--- config.mk ---
export PLATFORM = ihp-sg13g2
export DESIGN_NAME = piu_dynbd_writer
export DESIGN_NICKNAME = d
export VERILOG_FILES = /design/src/rtl/piu_dynbd_pkg.sv /design/src/rtl/piu_dynbd_req_fifo.sv /design/src/rtl/piu_dynbd_writer.sv
export SDC_FILE = /design/constraint.sdc
export NUM_CORES = 1
export LEC_CHECK = 0
export ABC_AREA = 1
export BUFFER_PORTS_ARGS = -buffer_cell sg13g2_buf_1
export CAP_MARGIN = 20
export CORE_UTILIZATION = 50
export DETAILED_ROUTE_END_ITERATION = 8
export GPL_ROUTABILITY_DRIVEN = 0
export PLACE_DENSITY = 0.72
export SYNTH_ARGS = -nofsm -noshare
export SYNTH_HDL_FRONTEND = slang
export SYNTH_HIERARCHICAL = 1
export SYNTH_SLANG_ARGS = --single-unit
export TNS_END_PERCENT = 1
--- constraint.sdc ---
create_clock -name clk -period 4.3 [get_ports clk]
set_clock_uncertainty 0.2 [all_clocks]
set_input_delay 0.43 -clock clk [delete_from_list [all_inputs] [get_ports clk]]
set_output_delay 0.43 -clock clk [all_outputs]
set_load 0.005 [all_outputs]
--- src/rtl/piu_dynbd_pkg.sv ---
// Shared widths, boundary codes, request entry packing and field-merge helpers for the
// PIU dynamic boundary writer. Widths and codes mirror the define.v values used by the RAM.
package piu_dynbd_pkg;

    localparam int FACEBD_BW   = 3;
    localparam int CORNERBD_BW = 2;
    localparam int PCHADDR_BW  = 4;
    localparam int NUM_PCH     = 12;
    localparam int PCHDYN_BW   = 4 * FACEBD_BW + 4 * CORNERBD_BW;

    localparam logic [FACEBD_BW-1:0]   FACEBD_X   = 3'd1;
    localparam logic [FACEBD_BW-1:0]   FACEBD_Z   = 3'd2;
    localparam logic [FACEBD_BW-1:0]   FACEBD_PP  = 3'd3;
    localparam logic [FACEBD_BW-1:0]   FACEBD_LP  = 3'd4;
    localparam logic [CORNERBD_BW-1:0] CORNERBD_C = 2'd1;
    localparam logic [CORNERBD_BW-1:0] CORNERBD_I = 2'd2;

    typedef enum logic [1:0] {
        ST_IDLE   = 2'd0,
        ST_LOOKUP = 2'd1,
        ST_WRITE  = 2'd2
    } upd_state_e;

    localparam int REQ_ENTRY_BW = PCHADDR_BW + 8 + 4 * FACEBD_BW + 4 * CORNERBD_BW + 1;

    typedef struct packed {
        logic [PCHADDR_BW-1:0]    pchidx;
        logic [3:0]               facemask;
        logic [3:0]               cornermask;
        logic [4*FACEBD_BW-1:0]   face;
        logic [4*CORNERBD_BW-1:0] corner;
        logic                     last;
    } upd_req_t;

    function automatic logic [4*FACEBD_BW-1:0] merge_face(
        input logic [3:0]             mask,
        input logic [4*FACEBD_BW-1:0] upd,
        input logic [4*FACEBD_BW-1:0] cur
    );
        logic [4*FACEBD_BW-1:0] res;
        for (int k = 0; k < 4; k++)
            res[k*FACEBD_BW +: FACEBD_BW] = mask[k] ? upd[k*FACEBD_BW +: FACEBD_BW]
                                                    : cur[k*FACEBD_BW +: FACEBD_BW];
        return res;
    endfunction

    function automatic logic [4*CORNERBD_BW-1:0] merge_corner(
        input logic [3:0]               mask,
        input logic [4*CORNERBD_BW-1:0] upd,
        input logic [4*CORNERBD_BW-1:0] cur
    );
        logic [4*CORNERBD_BW-1:0] res;
        for (int k = 0; k < 4; k++)
            res[k*CORNERBD_BW +: CORNERBD_BW] = mask[k] ? upd[k*CORNERBD_BW +: CORNERBD_BW]
                                                        : cur[k*CORNERBD_BW +: CORNERBD_BW];
        return res;
    endfunction

endpackage

--- src/rtl/piu_dynbd_req_fifo.sv ---
// Small synchronous request FIFO with occupancy count; a push is refused while full
// even when a pop happens in the same cycle.
module piu_dynbd_req_fifo #(
    parameter int WIDTH  = 33,
    parameter int DEPTH  = 4,
    parameter int PTR_BW = 2
) (
    input  logic              clk,
    input  logic              rst,
    input  logic              push,
    input  logic [WIDTH-1:0]  push_data,
    input  logic              pop,
    output logic [WIDTH-1:0]  head,
    output logic              empty,
    output logic              full,
    output logic [PTR_BW:0]   count
);

    logic [WIDTH-1:0]  mem [DEPTH];
    logic [PTR_BW-1:0] wr_ptr;
    logic [PTR_BW-1:0] rd_ptr;
    logic              push_ok;
    logic              pop_ok;

    assign empty   = (count == '0);
    assign full    = (count == (PTR_BW+1)'(DEPTH));
    assign push_ok = push & ~full;
    assign pop_ok  = pop & ~empty;
    assign head    = mem[rd_ptr];

    always_ff @(posedge clk or negedge rst) begin
        if (!rst) begin
            wr_ptr <= '0;
            rd_ptr <= '0;
            count  <= '0;
        end else begin
            if (push_ok) wr_ptr <= wr_ptr + 1'b1;
            if (pop_ok)  rd_ptr <= rd_ptr + 1'b1;
            count <= count + (PTR_BW+1)'(push_ok) - (PTR_BW+1)'(pop_ok);
        end
    end

    // Storage needs no reset: the count alone decides what is valid.
    always_ff @(posedge clk) begin
        if (push_ok) mem[wr_ptr] <= push_data;
    end

endmodule

--- src/rtl/piu_dynbd_writer.sv ---
// Read-modify-write sequencer for the PIU dynamic boundary RAM; yields to bulk prep/split.
// Optional macro PIU_DYNWR_RANGECHK_EN adds err_range and drops out-of-range patch indices.
module piu_dynbd_writer
    import piu_dynbd_pkg::*;
#(
    parameter int FIFO_DEPTH  = 4,
    parameter int FIFO_PTR_BW = 2
) (
    input  logic                       clk,
    input  logic                       rst,
    input  logic                       req_valid,
    output logic                       req_ready,
    input  logic [PCHADDR_BW-1:0]      req_pchidx,
    input  logic [3:0]                 req_facemask,
    input  logic [4*FACEBD_BW-1:0]     req_face,
    input  logic [3:0]                 req_cornermask,
    input  logic [4*CORNERBD_BW-1:0]   req_corner,
    input  logic                       req_last,
    input  logic                       prep_dyninfo,
    input  logic                       split_dyninfo,
    input  logic [PCHDYN_BW-1:0]       rd_pchinfo_dynamic,
    output logic [PCHADDR_BW-1:0]      pchidx,
    output logic                       is_writing,
    output logic [4*FACEBD_BW-1:0]     wr_facebd,
    output logic [4*CORNERBD_BW-1:0]   wr_cornerbd,
    output logic                       upd_busy,
`ifdef PIU_DYNWR_RANGECHK_EN
    output logic                       err_range,
`endif
    output logic                       upd_done
);

    upd_state_e              state, state_nxt;
    upd_req_t                head, push_entry;
    logic [REQ_ENTRY_BW-1:0] head_raw;
    logic [FIFO_PTR_BW:0]    fifo_count;
    logic                    fifo_empty, fifo_full;
    logic                    bulk, accept, drop, push, pop, more_pending, done_drop;
    logic [PCHDYN_BW-1:0]    rdata_q;

    assign bulk      = prep_dyninfo | split_dyninfo;
    assign req_ready = ~fifo_full;
    assign accept    = req_valid & req_ready;
`ifdef PIU_DYNWR_RANGECHK_EN
    assign drop      = ({1'b0, req_pchidx} >= (PCHADDR_BW+1)'(NUM_PCH));
    assign done_drop = accept & drop & req_last & fifo_empty;
`else
    assign drop      = 1'b0;
    assign done_drop = 1'b0;
`endif
    assign push       = accept & ~drop;
    assign push_entry = '{pchidx: req_pchidx, facemask: req_facemask, cornermask: req_cornermask,
                          face: req_face, corner: req_corner, last: req_last};
    assign head       = upd_req_t'(head_raw);
    assign upd_busy   = ~fifo_empty | (state != ST_IDLE);
    // Entry count after this cycle's pop, including a push landing in the same cycle.
    assign more_pending = (fifo_count > (FIFO_PTR_BW+1)'(1)) | push;

    piu_dynbd_req_fifo #(
        .WIDTH  (REQ_ENTRY_BW),
        .DEPTH  (FIFO_DEPTH),
        .PTR_BW (FIFO_PTR_BW)
    ) u_req_fifo (
        .clk       (clk),
        .rst       (rst),
        .push      (push),
        .push_data (push_entry),
        .pop       (pop),
        .head      (head_raw),
        .empty     (fifo_empty),
        .full      (fifo_full),
        .count     (fifo_count)
    );

    always_ff @(posedge clk or negedge rst) begin
        if (!rst) begin
            state    <= ST_IDLE;
            rdata_q  <= '0;
            upd_done <= 1'b0;
        end else begin
            state    <= state_nxt;
            if (state == ST_LOOKUP) rdata_q <= rd_pchinfo_dynamic;
            upd_done <= (pop & head.last) | done_drop;
        end
    end

`ifdef PIU_DYNWR_RANGECHK_EN
    always_ff @(posedge clk or negedge rst) begin
        if (!rst)               err_range <= 1'b0;
        else if (accept & drop) err_range <= 1'b1;
    end
`endif

    always_comb begin
        state_nxt   = state;
        pchidx      = '0;
        is_writing  = 1'b0;
        pop         = 1'b0;
        wr_facebd   = '0;
        wr_cornerbd = '0;
        case (state)
            ST_IDLE: begin
                if (!fifo_empty && !bulk) state_nxt = ST_LOOKUP;
            end
            ST_LOOKUP: begin
                pchidx = head.pchidx;
                if (!bulk) state_nxt = ST_WRITE;
            end
            ST_WRITE: begin
                pchidx      = head.pchidx;
                wr_facebd   = merge_face(head.facemask, head.face,
                                         rdata_q[PCHDYN_BW-1 -: 4*FACEBD_BW]);
                wr_cornerbd = merge_corner(head.cornermask, head.corner,
                                           rdata_q[4*CORNERBD_BW-1:0]);
                // A bulk update invalidates rdata_q, so re-read instead of writing.
                if (!bulk) begin
                    is_writing = 1'b1;
                    pop        = 1'b1;
                    state_nxt  = more_pending ? ST_LOOKUP : ST_IDLE;
                end else begin
                    state_nxt  = ST_LOOKUP;
                end
            end
            default: state_nxt = ST_IDLE;
        endcase
    end

endmodule

Word-level counts from Yosys, hierarchy flattened
Memory sizes are Yosys's and may differ from the RTL's.
Cells that the tools add are included.
{"block": "word_totals", "reg_bits": 30, "ram_bits": 132, "output_inout_bits": 28, "elab_cells": 54, "n_memories": 1}
{"memory": "u_req_fifo.mem", "depth": 4, "word_bits": 33, "read_ports": 1, "rd_ports_with_merged_regs": 0, "write_ports": 1, "line_no": "piu_dynbd_req_fifo.sv:19", "rtl": "logic [WIDTH-1:0] mem [DEPTH];"}
{"block": "op_classes", "addsub": 4, "magnitude_cmp": 1, "n_eq_ne": 5, "n_mux": 20, "bitwise": 9, "reduce_logical": 8}
{"cell": "2-to-1 mux 12 bit", "n": 1}
{"cell": "2-to-1 mux 2 bit", "n": 6}
{"cell": "2-to-1 mux 3 bit", "n": 4}
{"cell": "2-to-1 mux 8 bit", "n": 1}
{"cell": "2-to-1 mux 1 bit", "n": 6}
{"cell": "one-hot mux 2 bit (3 select lines)", "n": 1}
{"cell": "adder 2 x 1 -> 2 bit (second input constant)", "n": 2}
{"cell": "AND 1 bit", "n": 4}
{"cell": "2-to-1 mux 4 bit", "n": 1}
{"cell": "inequality test 2 bit (second input constant)", "n": 2}
{"cell": "adder 3 x 1 -> 3 bit", "n": 1}
{"cell": "equality test 3 bit (second input constant)", "n": 1}
{"cell": "greater-than comparator 3 x 1 -> 1 bit (second input constant)", "n": 1}
{"cell": "logical NOT 3 bit", "n": 1}
{"cell": "bitwise OR 1 bit", "n": 3}
{"cell": "subtractor 3 x 1 -> 3 bit", "n": 1}
{"cell": "equality test 2 x 1 -> 1 bit (second input constant)", "n": 1}
{"cell": "equality test 2 bit (second input constant)", "n": 1}
{"cell": "logical NOT 1 bit", "n": 2}
{"cell": "logical NOT 2 bit", "n": 1}
{"cell": "NOT 1 bit", "n": 2}
{"cell": "AND reduction 2 bit", "n": 1}
{"cell": "nonzero test 2 bit", "n": 1}
{"cell": "OR reduction 2 bit", "n": 1}
{"cell": "logical AND 1 bit", "n": 1}

Depth between registers and ports, before layout
Gate-level depths: netlist of run 1.
{"block": "logic_depth", "depth_word": 7, "mapped_depth": 14, "mapped_depth_nobuf": 14}

Cells and area by module
Netlist of run 1, hierarchy kept.
{"module": "piu_dynbd_req_fifo", "instances": 1, "cells_each": 698, "area_per_inst_um2": 11719.8}
{"module": "piu_dynbd_writer", "instances": 1, "cells_each": 142, "area_per_inst_um2": 2282.5}

Least setup slack after synthesis of run 1
Ideal clock, no wire load.
{"block": "synth_timing", "path_type": "input port to flip-flop", "startpoint": "input port prep_dyninfo", "endpoint": "register u_req_fifo.count[2]", "setup_ns": 0.118, "arrival_ns": 1.213, "required_time_ns": 3.982, "path_slack_ns": 2.769, "stages": 11, "n_path_buf": 0, "path_cell_list": "nor2_1 -> inv_1 -> nor2_1 -> inv_1 -> a21oi_1 -> nand2_2 -> xnor2_1 -> nand2_2 -> nand2_2 -> nand2_2 -> nand2_1"}
{"block": "synth_between", "elab_chain_len": 5}
{"element": "from (decl)", "line_no": "piu_dynbd_writer.sv:19", "rtl": "input logic prep_dyninfo,"}
{"element": "bitwise OR 1 bit", "line_no": "piu_dynbd_writer.sv:41", "rtl": "assign bulk = prep_dyninfo | split_dyninfo;"}
{"element": "2-to-1 mux 1 bit (2 in series)"}
{"element": "via is_writing", "line_no": "piu_dynbd_writer.sv:23", "rtl": "output logic is_writing,"}
{"element": "AND 1 bit", "line_no": "piu_dynbd_req_fifo.sv:28", "rtl": "assign pop_ok = pop & ~empty;"}
{"element": "subtractor 3 x 1 -> 3 bit", "line_no": "piu_dynbd_req_fifo.sv:39", "rtl": "count <= count + (PTR_BW+1)'(push_ok) - (PTR_BW+1)'(pop_ok);"}
{"element": "to (signal assigned)", "line_no": "piu_dynbd_req_fifo.sv:39"}
{"element": "to (decl)", "line_no": "piu_dynbd_req_fifo.sv:16", "rtl": "output logic [PTR_BW:0] count"}
The timed path passes the listed nets, and every way through them passes these cells.
A chain may end at the register's enable or synchronous reset.

==> results.tsv, run 1 <==
metric	value	unit
portBuffers	85	
dieHeight	202	um
ctsRootBufferMaster	buf_8	
synth_compound_area_share	17.0	%
drtIter0Drc	324	
routed_wl	26.2	mm
rsz0062_at_grt	false	
ir_drop	0.00386	V
yosys-top-cells-area	dfrbpq_1 (57%), nand2_1 (13%), o21ai_1 (8.6%)	
synth.largest_area_cell	dfrbpq_1	
dr_wl_metal4	704	um
routed-wl-metal3	11.7	mm
holdWs	46.5	ps
finalCriticalPeriod	2440	ps
yosys_register_bits	162	
cp_data_required_time	3670	ps
drv_fanout	1	
end_kind	output port	
antenna_cells	0	
hpwl	20.1	mm
netlist_instances	840	
start_util	51.6	%
ctsLongestPathBuffers	3	
routed_via_density	5.50	
hp-class	in -> async	
synth_area	14000	sq um
postCtsSetupRepairBufs	0	
grt_pass1_wl	41.7	mm
path_clk_slew	20	ps
grt.busiest_layer	Metal2	
taps	0	
worstSetupStartpointType	register	
maxSlewViolCount	0	
ios	86	
drive_above_1_share	5.69	%
hold_viol	0	
worstSetupPathType	reg -> out	
cts_made_buffers	49	
tightest_slew	325	ps
ys_types	24	
cts_htree_levels	5	
status	complete, but fails checks	
synth_comb_area_leader	compound AO/OA/AOI/OAI gates	
synthMuxAreaShare	2.60	%
areaGrowthSynthToFinish	20.2	%
wl_metal2	13.8	mm
synthSimpleGateAreaFrac	15.0	%
ant_nets	0	
synth_top_area_share	56.7	%
fillers	1459	
fin_tns_setup	0	ps
grt_overflow_total	0	
antenna_found_initial	0	
dieArea	40900	sq um
die_w	202	um
core_area	27200	sq um
clock_latency	370	ps
metal4_usage	0.453	%
yosys_warnings	4	
cts_tree	done	
cp.arrival	1810	ps
grtUsagemetal2	20.9	%
crit_fanout	8	
grtUsageTotal	8.70	%
cts.sinks	162	
yosysSeqAreaShare	56.7	%
finalSetupViolCount	0	
violations	fanout limit	
leakage	0.731	uW
post_drt_wl_per_cell	23.3	um
powerDensity	368	nW/um^2
timing.final.crit_share	56.7	%
grt_pass1_vias	6514	
syn_avg_cell_area	16.7	sq um
synth-xor-area-share	0.622	%
netlist_top_cells_count	nand2_1 (249), dfrbpq_1 (162), o21ai_1 (133), a21oi_1 (87), inv_1 (57)	
yosysMostFrequentCell	nand2_1	
use_metal3	14.2	%
placementRows	43	
hold_buffers	0	
drtPass1Iterations	4	
fmax	410	MHz
grt_max_degree	17	
cts_resized	0	
dr_total_vias	6192	
synthFlopType	dfrbpq_1	
drv_cap	0	
relSlewSlack	87.0	%
drc_errors	0	
finalNetCount	1183	
[cell usage in the layout, fill, tap and decap left out]
cell type / n
nand2_1: 249
dfrbpq_1: 162
buf_1: 161
o21ai_1: 133
tiehi: 132
a21oi_1: 87
inv_1: 59
buf_8: 33
a22oi_1: 33
mux2_1: 19
buf_16: 16
nand2_2: 10
nand3_1: 7
nor2b_1: 5
nor2_1: 5
xnor2_1: 5
a21oi_2: 2
inv_4: 1
and2_1: 1
nor3_1: 1
mux2_2: 1
nor2_2: 1
xor2_1: 1
nand2b_1: 1
[critical path, cell delays in order (launching register included)]
cell,delay [ps]
dfrbpq_1,260
buf_1,210
buf_1,190
buf_1,140
buf_1,150
a21oi_1,90
a22oi_1,130
inv_1,80
nand2_1,40
a21oi_1,50
buf_1,100
[per-layer routing]
metal / share of wire, % / vias to the layer above
Metal4: 2.7 / 0
Metal3: 45 / 79
Metal1: - / 3347
Metal5: 0 / -
Metal2: 53 / 2766
[cells by family (layout without fill, tap and decap cells)]
kind of cell | Yosys count | in the layout
compound gates | 255 | 255
xor+xnor | 6 | 6
buf+inv | 116 | 270
flops | 162 | 162
mux | 20 | 20
other cells | 1 | 132
simple gates | 280 | 280
[registers in the layout, indices dropped and copies added (netlist names)]
register,cells
u_req_fifo/mem,132
u_req_fifo/count,3
rdata_q,20
state,2
upd_done,1
u_req_fifo/wr_ptr,2
u_req_fifo/rd_ptr,2
[final timing paths]
path | depth (start not counted) | endpoint | slack (ps) | start
max | 10 | wr_cornerbd[2] | 1860 | u_req_fifo/rd_ptr[0]
min | 1 | rdata_q[13] | 50 | rst
max reg2reg | 14 | u_req_fifo/mem[3][9] | 2230 | u_req_fifo/count[1]
min reg2reg | 2 | u_req_fifo/mem[0][25] | 90 | u_req_fifo/mem[0][25]
max in group asynchronous | 4 | u_req_fifo/count[2] | 3010 | rst
min in group clk | 2 | rdata_q[4] | 50 | rd_pchinfo_dynamic[4]
[power by group]
| part | internal, uW | total, uW | switching, uW |
|---|---|---|---|
| logic | 525 | 1350 | 826 |
| registers | 2990 | 3250 | 251 |
| clock network | 1100 | 1590 | 491 |
| total | 4620 | 6190 | 1570 |
[area by class of cell]
cell class                      count  area, sq um  area share, %
Tie cell                          132          958           5.69
Clock buffer                       49         1500           8.94
Timing Repair Buffer              161         1170           6.94
Inverter                           58          321           1.91
Multi-Input combinational cell    561         4940           29.3
Sequential cell                   162         7940           47.1
Clock inverter                      2         10.9         0.0647
[per-stage QoR]
step	power (uW)	setup WS [ps]	instances	instance area, sq um	util, %
after global routing	6510	1680	1125	16800	62.0
after global placement	4550	2200	1074	15300	56.4
after CTS	6220	1860	1125	16800	62.0
after detailed placement	4610	2210	1074	15300	56.4
after floorplan	4290	2770	971	15000	-
final	6190	1860	1125	16800	62.0
(Power assumes the default switching activity.)
==> run 2: changes to the inputs <==
--- a/config.mk
+++ b/config.mk
@@ -5,13 +5,13 @@
 export SDC_FILE = /design/constraint.sdc
 export NUM_CORES = 1
 export LEC_CHECK = 0
-export ABC_AREA = 1
+export ABC_AREA = 0
 export BUFFER_PORTS_ARGS = -buffer_cell sg13g2_buf_1
 export CAP_MARGIN = 20
 export CORE_UTILIZATION = 50
 export DETAILED_ROUTE_END_ITERATION = 8
 export GPL_ROUTABILITY_DRIVEN = 0
-export PLACE_DENSITY = 0.72
+export PLACE_DENSITY = 0.75
 export SYNTH_ARGS = -nofsm -noshare
 export SYNTH_HDL_FRONTEND = slang
 export SYNTH_HIERARCHICAL = 1
==> constraint.sdc (replaced) <==
create_clock -name clk -period 2.2 [get_ports clk]
set_clock_uncertainty 0.2 [all_clocks]
set_input_delay 0.22 -clock clk [delete_from_list [all_inputs] [get_ports clk]]
set_output_delay 0.22 -clock clk [all_outputs]
set_load 0.005 [all_outputs]
==> results.tsv, run 2 <==
metric	value	unit
pre_cts_ws	432	ps
drtIter0Drc	183	
dr_total_vias	4899	
synth_compound_area_share	2.10	%
grt_pass1_vias	5425	
r2r_setup_slack	420	ps
ant_nets	0	
synthFlopType	dfrbpq_1	
ys_types	36	
antenna_cells	0	
core_area	27100	sq um
maxSlewViolCount	0	
largest_reg_flops	132	
grtUsagemetal2	20.9	%
cts_tree	done	
dr_wl_metal4	289	um
end_kind	output port	
ir_drop	0.00599	V
synthSimpleGateAreaFrac	4.97	%
synth-xor-area-share	0.519	%
layout_commonest_cell	dfrbpq_1	
cts_htree_levels	5	
fmax	473	MHz
timing.rr.start	u_req_fifo/count[0]	
yosys_register_bits	162	
cp_slowest_cell	dfrbpq_1	
worstSetupStartpointType	register	
finalSetupViolCount	0	
fin_cells	835	
placementRows	43	
grtUsageTotal	8.20	%
tightest_slew	408	ps
cp_data_required_time	1780	ps
largest_register	u_req_fifo/mem	
dieArea	40900	sq um
wl_metal2	13.7	mm
startpoint	u_req_fifo/rd_ptr[0]	
leakage	0.752	uW
cts.sinks	162	
worstHoldStart	u_req_fifo/mem[0][23]	
ctsLongestPathBuffers	3	
post_drt_wl_per_cell	29.7	um
timing.rr.end	u_req_fifo/mem[1][13]	
synth_top_area_share	56.8	%
yosys_warnings	4	
worstSetupPathType	reg -> out	
yosysMostFrequentCell	dfrbpq_1	
taps	0	
drv_fanout	1	
hpwl	18.1	mm
crit_fanout	7	
cts_resized	0	
hold_viol	0	
drtPass1Iterations	4	
netlist_instances	501	
netlist_top_cells_count	dfrbpq_1 (162), mux2_1 (150), mux4_1 (33), a21oi_1 (25), nand2_1 (25)	
routed_via_density	5.87	
drive_above_1_share	9.22	%
portBuffers	85	
relSlewSlack	83.7	%
finalNetCount	893	
violations	fanout limit	
fin_tns_setup	0	ps
dieHeight	202	um
yosys-top-cells-area	dfrbpq_1 (57%), mux2_1 (19%), mux4_1 (9.0%)	
timing.final.crit_share	96.1	%
grt_overflow_total	0	
crit_chain	buf_4 -> mux4_1 -> nand2b_1 -> a21oi_1 -> buf_1	
routed-wl-metal3	10.7	mm
r2r_cells	10	
fin_ws	85.4	ps
drc_errors	0	
top_regs	u_req_fifo/mem: 132 flops, rdata_q: 20 flops, u_req_fifo/count: 3 flops	
die_w	202	um
hp-class	reg -> reg	
metal4_usage	0.0216	%
drv_cap	0	
slowest_delay	400	ps
yosysSeqAreaShare	56.8	%
synth_comb_area_leader	multiplexers	
synth.largest_area_cell	dfrbpq_1	
start_util	51.6	%
finalInstanceArea	17500	sq um
antenna_found_initial	0	
synth_area	14000	sq um
areaGrowthSynthToFinish	25.2	%
clock_latency	370	ps
powerDensity	742	nW/um^2
ctsRootBufferMaster	buf_8	
path_clk_slew	30	ps
rsz0062_at_grt	false	
cts_made_buffers	49	
use_metal3	12.8	%
grt_pass1_wl	38.8	mm
ios	86	
holdWs	116	ps
syn_avg_cell_area	27.9	sq um
grt_max_degree	17	
endpoint	wr_facebd[7]	
routed_wl	24.8	mm
grt.busiest_layer	Metal2	
cp.arrival	1690	ps
dp.cells	726	
status	complete, but fails checks	
synthMuxAreaShare	29.0	%
placed_area	15000	sq um
finalCriticalPeriod	2110	ps
most-common-layout-cells	dfrbpq_1 (162), mux2_1 (150), tiehi (132)	
==> run 2: cell types whose count changed after synthesis, sizes merged, moves of 5 or more <==
cell	delta
a22oi	-33
nand2b	+21
a21oi	-63
nand2	-231
and2	+5
o21ai	-130
mux4	+33
mux2	+134
nand3	-5
buf	-25
inv	-54
nor3	+5
==> run 2: kinds of logic after synthesis <==
kind of cell / after synthesis
simple gates: 78
buf+inv: 37
other cells: 1
xor+xnor: 5
mux: 187
flops: 162
compound gates: 31
==> run 2: worst min-delay path by stage <==
stage | endpoint | slack [ps] | cells past startpoint
final | u_req_fifo/mem[0][23] | 120 | 1
after detailed placement | u_req_fifo/mem[2][15] | 110 | 1
after global placement | state[1] | 90 | 2
after global routing | u_req_fifo/mem[0][12] | 120 | 1
after floorplan | state[1] | 90 | 2
after CTS | state[1] | 110 | 2
==> run 2: metrics by stage <==
step / power, uW / util, %
final: 13000 / 64.6
after global routing: 13500 / 64.6
after CTS: 13000 / 64.6
after detailed placement: 9790 / 55.5
after global placement: 9650 / 55.5
after floorplan: 9310 / -
==> run 2: area by class of cell <==
class                      count  area [sq um]
fill                        1191          9580
sequential                   162          7940
multi-input combinational    301          5120
timing repair buffer         185          1940
clock buffer                  49          1500
tie                          132           958
inverter                       4          29.0
clock inverter                 2          10.9
==> run 2: routing by layer <==
metal   part of all wire, %  up-vias
Metal5                 0.19        -
Metal2                   56     2298
Metal4                  1.2        8
Metal1                    -     2524
Metal3                   43       69
==> run 2: timing repair <==
item / in CTS / in global routing
hold buffers: 58 / 0
endpoints found under the hold margin: 158 / 0
setup buffers: 0 / 0
==> run 2: power by group <==
group / internal, uW / total (uW) / switching, uW
Sequential: 6020 / 6590 / 575
Combinational: 2050 / 3260 / 1210
Clock: 2160 / 3120 / 966
Total: 10200 / 13000 / 2750
==> run 2: critical path: cells and delay by family (launching register included) <==
kind                   cells  cell delay [ps]
AOI/OAI and AO/OA          1              100
muxes                      1              330
buffers and inverters      2              360
and+or+nand+nor            1              120
DFF                        1              400
